[config.mk]
export PLATFORM = asap7
export DESIGN_NAME = counter_cmd_driver
export DESIGN_NICKNAME = d
export VERILOG_FILES = /design/src/rtl/counter_cmd_driver.sv
export SDC_FILE = /design/constraint.sdc
export NUM_CORES = 1
export LEC_CHECK = 0
export BUFFER_PORTS_ARGS = -buffer_cell BUFx4_ASAP7_75t_R
export CORE_MARGIN = 1
export CORE_UTILIZATION = 50
export CORNER = BC
export DETAILED_ROUTE_END_ITERATION = 8
export GPL_TIMING_DRIVEN = 0
export PLACE_DENSITY = 0.73
export SKIP_LAST_GASP = 1
export SLEW_MARGIN = 5
export SYNTH_ARGS = -nofsm -noshare
export SYNTH_HDL_FRONTEND = slang
export SYNTH_SLANG_ARGS = --single-unit
[constraint.sdc]
# times in ps, capacitances in fF
create_clock -name clk -period 200 [get_ports clk]
set_input_delay 20 -clock clk [delete_from_list [all_inputs] [get_ports clk]]
set_output_delay 20 -clock clk [all_outputs]
set_load 0.5 [all_outputs]
[src/rtl/counter_cmd_driver.sv]
// Command sequencer for the 3-bit load/increment counter: buffers LOAD / INC-by-N commands
// and expands each into ld/inc strobes (first strobe 2 cycles after accept); cmd_ready_o drops when the FIFO is full.
module counter_cmd_driver #(
   parameter int DEPTH = 4,
   parameter int CNT_W = 3,
   parameter int REP_W = 4,
   localparam int AW = $clog2(DEPTH)
) (
   input  logic             clk,
   input  logic             rst,
   input  logic             cmd_valid_i,
   output logic             cmd_ready_o,
   input  logic             cmd_op_i,
   input  logic [REP_W-1:0] cmd_arg_i,
   input  logic             pause_i,
   output logic             ld_o,
   output logic             inc_o,
   output logic [CNT_W-1:0] data_in_o,
   output logic [CNT_W-1:0] expected_o,
   output logic             busy_o,
   output logic             cmd_done_o,
   output logic [AW:0]      fifo_count_o
);

   typedef enum logic [1:0] {IDLE, ISSUE_LD, ISSUE_INC} state_t;

   localparam logic [AW:0] FULL = (AW+1)'(DEPTH);

   logic [REP_W:0]   mem_q [DEPTH];
   logic [AW-1:0]    wr_ptr_q, rd_ptr_q;
   logic [AW:0]      count_q, count_d;
   state_t           state_q, state_d;
   logic [REP_W-1:0] rem_q, rem_d;
   logic [CNT_W-1:0] data_in_q, data_in_d;
   logic [CNT_W-1:0] expected_q;
   logic             done_q, done_d;
   logic             push, pop;
   logic             head_op;
   logic [REP_W-1:0] head_arg;

   assign push     = cmd_valid_i & cmd_ready_o;
   assign head_op  = mem_q[rd_ptr_q][REP_W];
   assign head_arg = mem_q[rd_ptr_q][REP_W-1:0];

   always_comb begin
      count_d = count_q;
      case ({push, pop})
         2'b10:   count_d = count_q + (AW+1)'(1);
         2'b01:   count_d = count_q - (AW+1)'(1);
         default: count_d = count_q;
      endcase
   end

   // Storage is not reset; emptiness is carried entirely by the pointers and count.
   always_ff @(posedge clk) begin
      if (push) mem_q[wr_ptr_q] <= {cmd_op_i, cmd_arg_i};
   end

   always_ff @(posedge clk) begin
      if (rst) begin
         wr_ptr_q   <= '0;
         rd_ptr_q   <= '0;
         count_q    <= '0;
         state_q    <= IDLE;
         rem_q      <= '0;
         data_in_q  <= '0;
         expected_q <= '0;
         done_q     <= 1'b0;
      end else begin
         if (push) wr_ptr_q <= wr_ptr_q + AW'(1);
         if (pop)  rd_ptr_q <= rd_ptr_q + AW'(1);
         count_q   <= count_d;
         state_q   <= state_d;
         rem_q     <= rem_d;
         data_in_q <= data_in_d;
         done_q    <= done_d;
         if (ld_o)
            expected_q <= data_in_q;
         else if (inc_o)
            expected_q <= expected_q + CNT_W'(1);
      end
   end

   always_comb begin
      state_d   = state_q;
      rem_d     = rem_q;
      data_in_d = data_in_q;
      done_d    = 1'b0;
      case (state_q)
         IDLE: begin
            if (pop) begin
               if (!head_op) begin
                  data_in_d = head_arg[CNT_W-1:0];
                  state_d   = ISSUE_LD;
               end else if (head_arg != '0) begin
                  rem_d   = head_arg;
                  state_d = ISSUE_INC;
               end else begin
                  done_d = 1'b1;
               end
            end
         end
         ISSUE_LD: begin
            if (!pause_i) begin
               state_d = IDLE;
               done_d  = 1'b1;
            end
         end
         ISSUE_INC: begin
            if (!pause_i) begin
               rem_d = rem_q - REP_W'(1);
               if (rem_q == REP_W'(1)) begin
                  state_d = IDLE;
                  done_d  = 1'b1;
               end
            end
         end
         default: state_d = IDLE;
      endcase
   end

   // Strobes are masked by rst so a reset landing mid-command never reaches the counter.
   always_comb begin
      pop         = (state_q == IDLE) && (count_q != '0);
      ld_o        = !rst && (state_q == ISSUE_LD) && !pause_i;
      inc_o       = !rst && (state_q == ISSUE_INC) && !pause_i;
      busy_o      = (state_q != IDLE) || (count_q != '0);
      cmd_ready_o = !rst && (count_q < FULL);
   end

   assign data_in_o    = data_in_q;
   assign expected_o   = expected_q;
   assign cmd_done_o   = done_q;
   assign fifo_count_o = count_q;

endmodule
==> results.tsv, run 1 <==
stage	metric	value	unit
sta	setup TNS	-38.92	ps
sta	Hold WS	6.824	ps
cts	clock tree sinks	42	
final_layout	Final Non-Filler Cells	352	
power	switching pwr	552.1	uW
power	Pleak	24.12	nW
grt	vias in the first global route	2008	
route	wl on M2	216	microns
power	clock power share	13.1	%
sta	Worst Skew	4.232	ps
cts	Reg clk slew, reported paths	28	ps
sta	RSZ-0062 raised after global routing	true	
route	vias per cell	6.063	
synthesis	Main synth FF type	DFFHQNx1	
floorplan	Die Area	98.47	sq um
sta	Tcrit/Tclk final	109.5	%
final_layout	antenna cells	0	
synthesis	simple-gate share of the synthesized area	24.62	%
sta	setup ws final	-19.02	ps
sta	slew margin rel.	87.30	%
grt	global-route wire length before repair	901	microns
power	total power	1.610	mW
placement	pre-CTS worst setup slack	-40.17	ps
synthesis	largest family of logic cells by synthesized area	simple AND/OR/NAND/NOR gates	
power	combinational share of power	51.4	%
route	vias post-DR	2134	
synthesis	post-synth design cell area	31.39	sq um
synthesis	Async S/R FF share, synth	0	%
route	Iteration-0 DRC Markers	31	
cts	clock latency on the worst-skew pair	40	ps
route	M4 wire len	30	microns
run	Max-cap violations	0	
floorplan	Core Region	61.73	sq um
placement	placed cell count	332	
setup_path	Max FO, Critical Path	10	
grt	GRT Util Overall	6.900	%
synthesis	XOR/XNOR share of the synthesized area	3.576	%
sta	Final Max Tran Viols	0	
route	Final ANT Viol Nets	0	
synthesis	Seq/Total Area, Yosys	39.02	%
floorplan	Site Rows	29	
route	Initial DRT Pass Iterations	2	
grt	largest net degree at the start of global routing	14	
synthesis	Synth Net Count	262	
power	Internal Power	1.058	mW
power	Power per Cell Area	43160	nW/um^2
sta	Worst-Margin Slew	40.65	ps
cts	H-tree levels	2	
placement	placed inst area	35.23	sq um
final_layout	fin area	37.31	sq um
floorplan	Die H	9.923	microns
setup_path	CP Class	register to register	
power	switching share of power	34.29	%
synthesis	syn_area_per_cell	0.1241	sq um
cts	CTS Root Cell	BUFx2	
power	Max VDD drop	0.008128	V
worst_hold_path	Hold Startpoint	pause_i	
floorplan	Die X	9.923	microns
placement	RePlAce Congestion	0.5347	
synthesis	Warnings, synthesis	1	
floorplan	Initial Util	50.85	%
setup_path	Crit path required time	242	ps
synthesis	Seq cells post-synth	42	
power	sequential group share of total power	35.5	%
grt	global route overflow	0	
synthesis	Compound-Gate Fraction of Synth Area	24.43	%
route	routed wl M3	257	microns
synthesis	post-synthesis adder-cell area fraction	0	%
status	status	finished with violations	
route	Routed WL per cell	1.472	microns
setup_path	crit start category	register	
placement	DP HPWL	368.8	microns
sta	Final Hold Fails	0	
worst_hold_path	Hold Path Class	input pin to register	
setup_path	Critical Path End Type	register	
setup_path	worst path arrival time	261	ps
sta	number of setup violations in the final report	6	
sta	Max Fclk	4566	MHz
cts	CTS tree	done	
route	DRC Markers	0	
cts	CTS Buffer Depth	2	
final_layout	share of layout cells above drive strength 1	40.14	%
placement	number of port buffers	21	
synthesis	Synth cell types	28	
final_layout	Syn-to-layout area delta	18.86	%
synthesis	Mapped Cells	253	
status	violated checks	setup timing	
final_layout	final core occ	60.44	%
route	Detailed Route WL	518	microns
final_layout	nets	302	
floorplan	IO Count	23	
cts	CTS Buf Count	5	
sta	post-layout min period	219.0	ps
[cells in the final DEF (no fill, tap or decap), types with 4 or more instances in the layout]
cell type   n
OA211x2    14
AND2x2     10
INVx1      33
OR3x1      13
BUFx4      21
OAI21x1     4
XNOR2x2     6
BUFx2      19
BUFx3       8
DFFHQNx1   40
AND3x1      6
NOR2x1     15
OA21x2     21
NAND2x1    34
AO21x1     16
[worst max-delay path, cell delays in order (launching register included)]
cell      delay, ps
DFFHQNx1         47
BUFx3            24
OA211x2          25
AO21x1           19
OR5x1            36
BUFx6f           16
OA211x2          26
OA221x2          27
[sequential cells by signal (all words and copies together), names as in the netlist, named ones only]
signal,flops
wr_ptr_q,2
mem_q,20
state_q,2
rd_ptr_q,2
rem_q,4
fifo_count_o,3
data_in_o,3
cmd_done_o,1
expected_o,3
[cells in the mapped netlist (3+ instances only)]
cell      number  area (sq um)
AND2x2        10        0.8748
AND3x1         6        0.5249
AND4x1         3        0.3062
AO21x1        18         1.575
BUFx2         11        0.8019
DFFHQNx1      42         12.25
INVx1         35         1.531
NAND2x1       35         3.062
NOR2x1        15         1.312
OA211x2       14         1.633
OA21x2        21         2.143
OAI21x1        4        0.4666
OAI22x1        3        0.4374
OR3x1         13         1.137
XNOR2x2        6        0.9623
[power by group through the flow]
stage / combinational, mW / sequential (mW) / clock [mW]
2_1_floorplan: 0.650 / 0.578 / 0
3_3_place_gp: 0.765 / 0.587 / 0
6_report: 0.827 / 0.572 / 0.211
3_5_place_dp: 0.771 / 0.587 / 0
4_1_cts: 0.824 / 0.572 / 0.214
5_1_grt: 0.867 / 0.579 / 0.222
[layer usage]
| metal | up-vias | track usage [%] | share of wire, % |
|---|---|---|---|
| M7 | - | 0 | 0 |
| M6 | 0 | 0 | 0 |
| M5 | 0 | 1.812 | 2.5 |
| M4 | 22 | 1.778 | 5.8 |
| M3 | 79 | 13.81 | 50 |
| M2 | 1114 | 16.03 | 42 |
| M1 | 919 | - | - |
[layout make-up]
type | instances | area (sq um)
sequential | 42 | 12.28
multi-input combinational | 163 | 16.61
clock inverter | 1 | 0.07290
tap | 58 | 1.691
timing repair buffer | 33 | 3.106
clock buffer | 7 | 0.8311
buffer | 13 | 1.166
inverter | 35 | 1.560
fill | 330 | 24.42
[kinds of logic after synthesis]
logic type                after synthesis
and+or+nand+nor                        87
buffers and inverters                  48
AOI/OAI and AO/OA                      69
xor gates and xnor gates                7
DFF                                    42
[final timing paths]
check / endpoint / slack, ps / depth (start not counted)
setup / recovery: rem_q[3] / -19 / 7
hold / removal: cmd_done_o / 7 / 4
setup reg to reg: rem_q[3] / -19 / 7
hold reg to reg: mem_q[3][3] / 46 / 2
[repair_timing]
action                                  4_1_cts  5_1_grt
endpoints found under the setup margin        8        9
setup buffers                                 5        1
resized for setup                             7        4
gates cloned                                  1        0
hold buffers                                  5        0
pin swaps                                     1        1
endpoints found under the hold margin        20        0
(Power assumes the default switching activity.)
==> inputs of run 2 (changes only) <==
--- a/config.mk
+++ b/config.mk
@@ -6,6 +6,7 @@
 export NUM_CORES = 1
 export LEC_CHECK = 0
 export BUFFER_PORTS_ARGS = -buffer_cell BUFx4_ASAP7_75t_R
+export CORE_ASPECT_RATIO = 0.6
 export CORE_MARGIN = 1
 export CORE_UTILIZATION = 50
 export CORNER = BC
==> results.tsv, run 2 (synthesis results as in run 1) <==
stage	metric	value	unit	change
power	switching pwr	573.7	uW	+3.9%
sta	slew margin rel.	87.67	%	+0.37 points
status	status	finished with violations		
final_layout	share of layout cells above drive strength 1	40.68	%	+0.54 points
setup_path	Max FO, Critical Path	5		-5
setup_path	Crit-path slowest cell	DFFHQNx1		
floorplan	Die X	12.23	microns	+23%
cts	Reg clk slew, reported paths	33	ps	+6 ps
sta	Final Hold Fails	0		unchanged
final_layout	commonest non-fill, non-tap cell in the layout	DFFHQNx1		
route	Detailed Route WL	560	microns	+8.1%
placement	DP HPWL	398.3	microns	+8.0%
sta	Tcrit/Tclk final	111.4	%	+1.9 points
floorplan	Die H	8.137	microns	-18%
final_layout	antenna cells	0		unchanged
route	Routed WL per cell	1.652	microns	+12%
setup_path	worst path arrival time	264	ps	+3 ps
sta	number of setup violations in the final report	6		unchanged
power	Power per Cell Area	44930	nW/um^2	+4.1%
sta	Final Max Tran Viols	0		unchanged
cts	CTS Buf Count	5		unchanged
final_layout	fin area	37.25	sq um	-0.16%
cts	clock latency on the worst-skew pair	42	ps	+2 ps
route	routed wl M3	231	microns	-10%
power	total power	1.674	mW	+3.9%
route	vias per cell	6.758		+11%
placement	pre-CTS worst setup slack	-35.08	ps	+5.093 ps
route	wl on M2	261	microns	+21%
sta	Max Fclk	4490	MHz	-1.7%
final_layout	fillers	350		+6.1%
setup_path	crit start category	register		
grt	vias in the first global route	2080		+3.6%
setup_path	critical-path cell list	BUFx6f -> NAND2x1 -> OA211x2 -> AO21x2 -> OR5x1 -> BUFx6f -> OA211x2 -> OA221x2		
cts	clock tree sinks	42		unchanged
setup_path	Critical Path Max Stage Delay	50	ps	+3 ps
setup_path	r2r setup slk	-23	ps	-4 ps
route	vias post-DR	2291		+7.4%
final_layout	Syn-to-layout area delta	18.67	%	
setup_path	Critical Path End Type	register		
setup_path	Crit path required time	241	ps	about the same
sta	Worst-Margin Slew	39.46	ps	-1.189 ps
setup_path	r2r worst-path depth	8		+1
route	Iteration-0 DRC Markers	57		+84%
cts	CTS tree	done		
power	Max VDD drop	0.01913	V	+140%
floorplan	Site Rows	22		-24%
floorplan	IO Count	23		unchanged
placement	number of port buffers	21		unchanged
route	Final ANT Viol Nets	0		unchanged
route	DRC Markers	0		unchanged
setup_path	Worst Path Buf+Inv	2		unchanged
placement	RePlAce Congestion	0.5182		-3.1%
worst_hold_path	Hold Path Class	input pin to register		
setup_path	reg-to-reg endpoint	rem_q[3]		
final_layout	Largest regs	mem_q: 20 flops, rem_q: 4 flops		
cts	H-tree levels	2		unchanged
final_layout	Largest register FFs	20		unchanged
setup_path	CP top delay family	compound AO/OA/AOI/OAI gates		
setup_path	CP Class	register to register		
final_layout	Biggest register	mem_q		
status	violated checks	setup timing		
floorplan	Core Region	60.30	sq um	-2.3%
power	switching share of power	34.28	%	about the same
floorplan	Initial Util	52.06	%	+1.2 points
route	Initial DRT Pass Iterations	3		+1
setup_path	Crit path depth	8		+1
grt	GRT Util Overall	7.383	%	+0.48 points
cts	CTS Root Cell	BUFx2		
route	M4 wire len	55	microns	+83%
setup_path	Worst Setup EP	rem_q[3]		
sta	RSZ-0062 raised after global routing	true		
sta	Worst Skew	5.092	ps	+0.8602 ps
power	combinational share of power	50.4	%	-1.0 points
placement	placed inst area	34.82	sq um	-1.2%
floorplan	Die Area	99.51	sq um	+1.1%
grt	global-route wire length before repair	956	microns	+6.1%
run	Max-cap violations	0		unchanged
sta	setup ws final	-22.74	ps	-3.719 ps
final_layout	nets	303		+0.33%
final_layout	most frequent cells in the layout	DFFHQNx1 (40), NAND2x1 (34), INVx1 (33), OA21x2 (21), BUFx4 (21)		
power	sequential group share of total power	34.3	%	-1.2 points
grt	largest net degree at the start of global routing	15		+1
power	Internal Power	1.100	mW	+3.9%
grt	global route overflow	0		unchanged
sta	post-layout min period	222.7	ps	+3.719 ps
cts	CTS Buffer Depth	2		unchanged
power	Pleak	24.57	nW	+1.8%
power	clock power share	15.3	%	+2.2 points
==> run 2: changes by cell type in the layout (fill, tap and decap cells not counted) <==
| cell | change |
|---|---|
| AND3x1 | -1 |
| AND3x2 | +1 |
| BUFx12 | -1 |
| BUFx24 | +1 |
| BUFx3 | +1 |
| INVx2 | -1 |
| INVx5 | +1 |
==> run 2: final cells by class <==
class                   instances  area (sq um)  area share [%]
multi-input cells             163         16.62           44.62
flip-flops and latches         42         12.28           32.96
repair buffers                 34         3.193           8.571
inverters                      35         1.575           4.227
well taps                      44         1.283           3.444
plain buffers                  13         1.166           3.131
clock buffers                   7         1.035           2.779
clock inverters                 1        0.1021          0.2740
==> run 2: routing by layer <==
layer	vias to the layer above	GRT usage, %	share of wire (%)
M5	0	1.442	2.0
M2	1221	20.24	47
M3	129	12.07	41
M7	-	0	0
M6	0	0	0
M1	921	-	-
M4	20	2.516	9.8
==> run 2: worst min-delay path by stage <==
stage / startpoint / to / slack [ps] / cells past startpoint
floorplan: cmd_arg_i[0] / mem_q[0][0] / 24 / 1
global placement: cmd_arg_i[1] / mem_q[0][1] / 43 / 2
detailed placement: cmd_arg_i[3] / mem_q[0][3] / 44 / 2
CTS: pause_i / cmd_done_o / 6 / 4
global route: cmd_op_i / mem_q[3][4] / 7 / 3
finish: pause_i / cmd_done_o / 7 / 4
==> run 2: through the flow <==
step	instances	setup TNS (ps)	utilization [%]	hold WS [ps]
6_report	339	-84.57	61.77	6.808
3_3_place_gp	318	-120.5	57.74	43.35
4_1_cts	337	-75.47	61.41	5.564
3_5_place_dp	318	-126.0	57.74	43.50
5_1_grt	339	-119.6	61.77	6.871
2_1_floorplan	253	-35.40	-	23.58
==> run 2: timing repair <==
action                                  CTS  global route
cloned                                    1             0
hold endpoints to repair                 20             0
endpoints found under the setup margin    8             9
setup buffers                             5             2
hold buffers                              5             0
pin swaps                                 2             1
resized for setup                        10             3
==> run 2: worst min-delay path: stages <==
cell and delay (ps):
BUFx2 17, INVx1 10, OAI21x1 8, OAI21x1 7
==> run 2: power groups by stage <==
stage	combinational (mW)	sequential [mW]	clock [mW]
floorplan	0.650	0.578	0
global placement	0.770	0.587	0
detailed placement	0.775	0.587	0
CTS	0.832	0.574	0.257
global route	0.883	0.581	0.267
finish	0.843	0.574	0.256
==> inputs of run 3 (changes only) <==
--- a/config.mk
+++ b/config.mk
@@ -8,11 +8,11 @@
 export BUFFER_PORTS_ARGS = -buffer_cell BUFx4_ASAP7_75t_R
 export CORE_ASPECT_RATIO = 0.6
 export CORE_MARGIN = 1
-export CORE_UTILIZATION = 50
+export CORE_UTILIZATION = 45
 export CORNER = BC
 export DETAILED_ROUTE_END_ITERATION = 8
 export GPL_TIMING_DRIVEN = 0
-export PLACE_DENSITY = 0.73
+export PLACE_DENSITY = 0.68
 export SKIP_LAST_GASP = 1
 export SLEW_MARGIN = 5
 export SYNTH_ARGS = -nofsm -noshare
==> results.tsv, run 3 (synthesis results as in run 1) <==
stage	metric	value	unit	change
cts	CTS tree	done		
final_layout	fin area	37.12	sq um	-0.35%
setup_path	Critical Path End Type	register		
floorplan	Die Area	108.3	sq um	+8.8%
worst_hold_path	Worst Hold Path Cells	4		unchanged
sta	setup TNS	-68.81	ps	+15.76 ps
final_layout	most frequent cells in the layout	DFFHQNx1 (41), NAND2x1 (34), INVx1 (33), BUFx4 (26), OA21x2 (21)		
placement	placed cell count	320		+0.63%
route	wl on M2	284	microns	+8.8%
sta	Final Hold Fails	0		unchanged
worst_hold_path	Worst Hold End	cmd_done_o		
route	vias per cell	6.639		-1.8%
floorplan	IO Count	23		unchanged
sta	slew margin rel.	87.16	%	-0.51 points
final_layout	nets	303		unchanged
sta	setup ws final	-20.55	ps	+2.189 ps
sta	Max Fclk	4534	MHz	+0.99%
worst_hold_path	Hold Path Class	input pin to register		
grt	largest net degree at the start of global routing	13		-2
route	M4 wire len	56	microns	+1.8%
setup_path	Crit-path slowest cell	DFFHQNx1		
final_layout	Final Non-Filler Cells	341		+0.59%
placement	placed inst area	34.88	sq um	+0.17%
placement	number of port buffers	21		unchanged
final_layout	Largest register FFs	20		unchanged
setup_path	r2r worst-path depth	8		unchanged
sta	number of setup violations in the final report	6		unchanged
final_layout	Syn-to-layout area delta	18.25	%	
setup_path	crit start category	register		
cts	clock latency on the worst-skew pair	42	ps	about the same
sta	Final Max Tran Viols	0		unchanged
setup_path	r2r setup slk	-21	ps	+2 ps
grt	global-route wire length before repair	965	microns	+0.94%
final_layout	fillers	360		+2.9%
power	Power per Cell Area	44150	nW/um^2	-1.7%
route	Routed WL per cell	1.704	microns	+3.1%
grt	GRT Util Overall	7.109	%	-0.27 points
setup_path	critical-path cell list	BUFx6f -> NAND2x1 -> OA211x2 -> AO21x2 -> OR5x1 -> BUFx6f -> OA211x2 -> OA221x2		
route	Iteration-0 DRC Markers	48		-16%
sta	RSZ-0062 raised after global routing	true		
placement	DP HPWL	427.1	microns	+7.2%
setup_path	CP Class	register to register		
route	DRC Markers	0		unchanged
route	vias post-DR	2264		-1.2%
setup_path	Crit path required time	242	ps	about the same
power	Max VDD drop	0.02316	V	+21%
placement	RePlAce Congestion	0.5256		+1.4%
cts	Reg clk slew, reported paths	18	ps	-15 ps
route	Initial DRT Pass Iterations	3		unchanged
route	routed wl M3	221	microns	-4.3%
final_layout	Biggest register	mem_q		
final_layout	final core occ	55.63	%	-6.1 points
worst_hold_path	Hold Startpoint	pause_i		
floorplan	Site Rows	23		+4.5%
grt	global route overflow	0		unchanged
floorplan	Die H	8.469	microns	+4.1%
sta	Tcrit/Tclk final	110.3	%	-1.1 points
setup_path	Max FO, Critical Path	5		unchanged
setup_path	reg-to-reg endpoint	rem_q[3]		
cts	clock tree sinks	42		unchanged
cts	CTS Buffer Depth	2		unchanged
status	violated checks	setup timing		
sta	Worst-Margin Slew	41.08	ps	+1.620 ps
cts	CTS Buf Count	5		unchanged
route	Detailed Route WL	581	microns	+3.8%
floorplan	Core Region	66.73	sq um	+11%
floorplan	Initial Util	47.04	%	-5.0 points
final_layout	antenna cells	0		unchanged
setup_path	Critical Path Max Stage Delay	47	ps	-3 ps
sta	post-layout min period	220.5	ps	-2.189 ps
power	total power	1.639	mW	-2.1%
final_layout	Largest regs	mem_q: 20 flops, rem_q: 4 flops		
cts	CTS Root Cell	BUFx4		
run	Max-cap violations	0		unchanged
status	status	finished with violations		
route	Final ANT Viol Nets	0		unchanged
final_layout	commonest non-fill, non-tap cell in the layout	DFFHQNx1		
cts	H-tree levels	2		unchanged
setup_path	worst path arrival time	262	ps	-2 ps
grt	vias in the first global route	2082		+0.096%
final_layout	share of layout cells above drive strength 1	40.34	%	-0.34 points
sta	Worst Skew	2.099	ps	-2.993 ps
floorplan	Die X	12.78	microns	+4.5%
power	Pleak	24.26	nW	-1.3%
run 3: area by class of cell:
type / instances / area, sq um / share of cell area [%]
plain buffers: 13 / 1.196 / 3.221
clock buffers: 8 / 0.9331 / 2.514
inverters: 35 / 1.575 / 4.242
multi-input cells: 163 / 16.62 / 44.78
flip-flops and latches: 42 / 12.26 / 33.03
well taps: 46 / 1.341 / 3.614
repair buffers: 34 / 3.193 / 8.602
run 3: critical path, delay by kind of cell, from the launching register on:
| family | cells | cell delay (ps) |
|---|---|---|
| DFF | 1 | 47 |
| buffers and inverters | 2 | 34 |
| and+or+nand+nor | 2 | 39 |
| AOI/OAI and AO/OA | 4 | 99 |
run 3: what timing repair did:
action | in CTS | in global routing
gates cloned | 1 | 0
hold buffers | 5 | 0
hold endpoints to repair | 20 | 0
setup endpoints to repair | 8 | 9
pin swaps | 2 | 1
setup buffers | 4 | 3
resized for setup | 8 | 5
run 3: worst max-delay path by stage:
stage                  start       end  slack (ps)  depth (start not counted)
floorplan           register  rem_q[3]         -20                          8
global placement    register  rem_q[3]         -35                          7
detailed placement  register  rem_q[3]         -36                          7
CTS                 register  rem_q[3]         -20                          8
global route        register  rem_q[3]         -24                          8
finish              register  rem_q[3]         -21                          8
run 3: layer usage:
layer / vias up / global-route usage (%) / part of all wire [%]
M1: 921 / - / -
M2: 1212 / 18.97 / 49
M3: 107 / 11.17 / 38
M4: 24 / 2.837 / 9.6
M5: 0 / 1.943 / 3.4
M6: 0 / 0 / 0
M7: - / 0 / 0
run 3: report_power, final:
group / internal, mW / switching (mW)
registers: 0.488 / 0.0862
clock network: 0.112 / 0.105
logic: 0.476 / 0.371
run 3: through the flow:
stage	hold slack, ps	worst slack, ps
2_1_floorplan	23.58	-20.23
3_3_place_gp	43.56	-34.94
3_5_place_dp	43.59	-35.70
4_1_cts	5.348	-20.50
5_1_grt	5.358	-24.50
6_report	6.395	-20.55
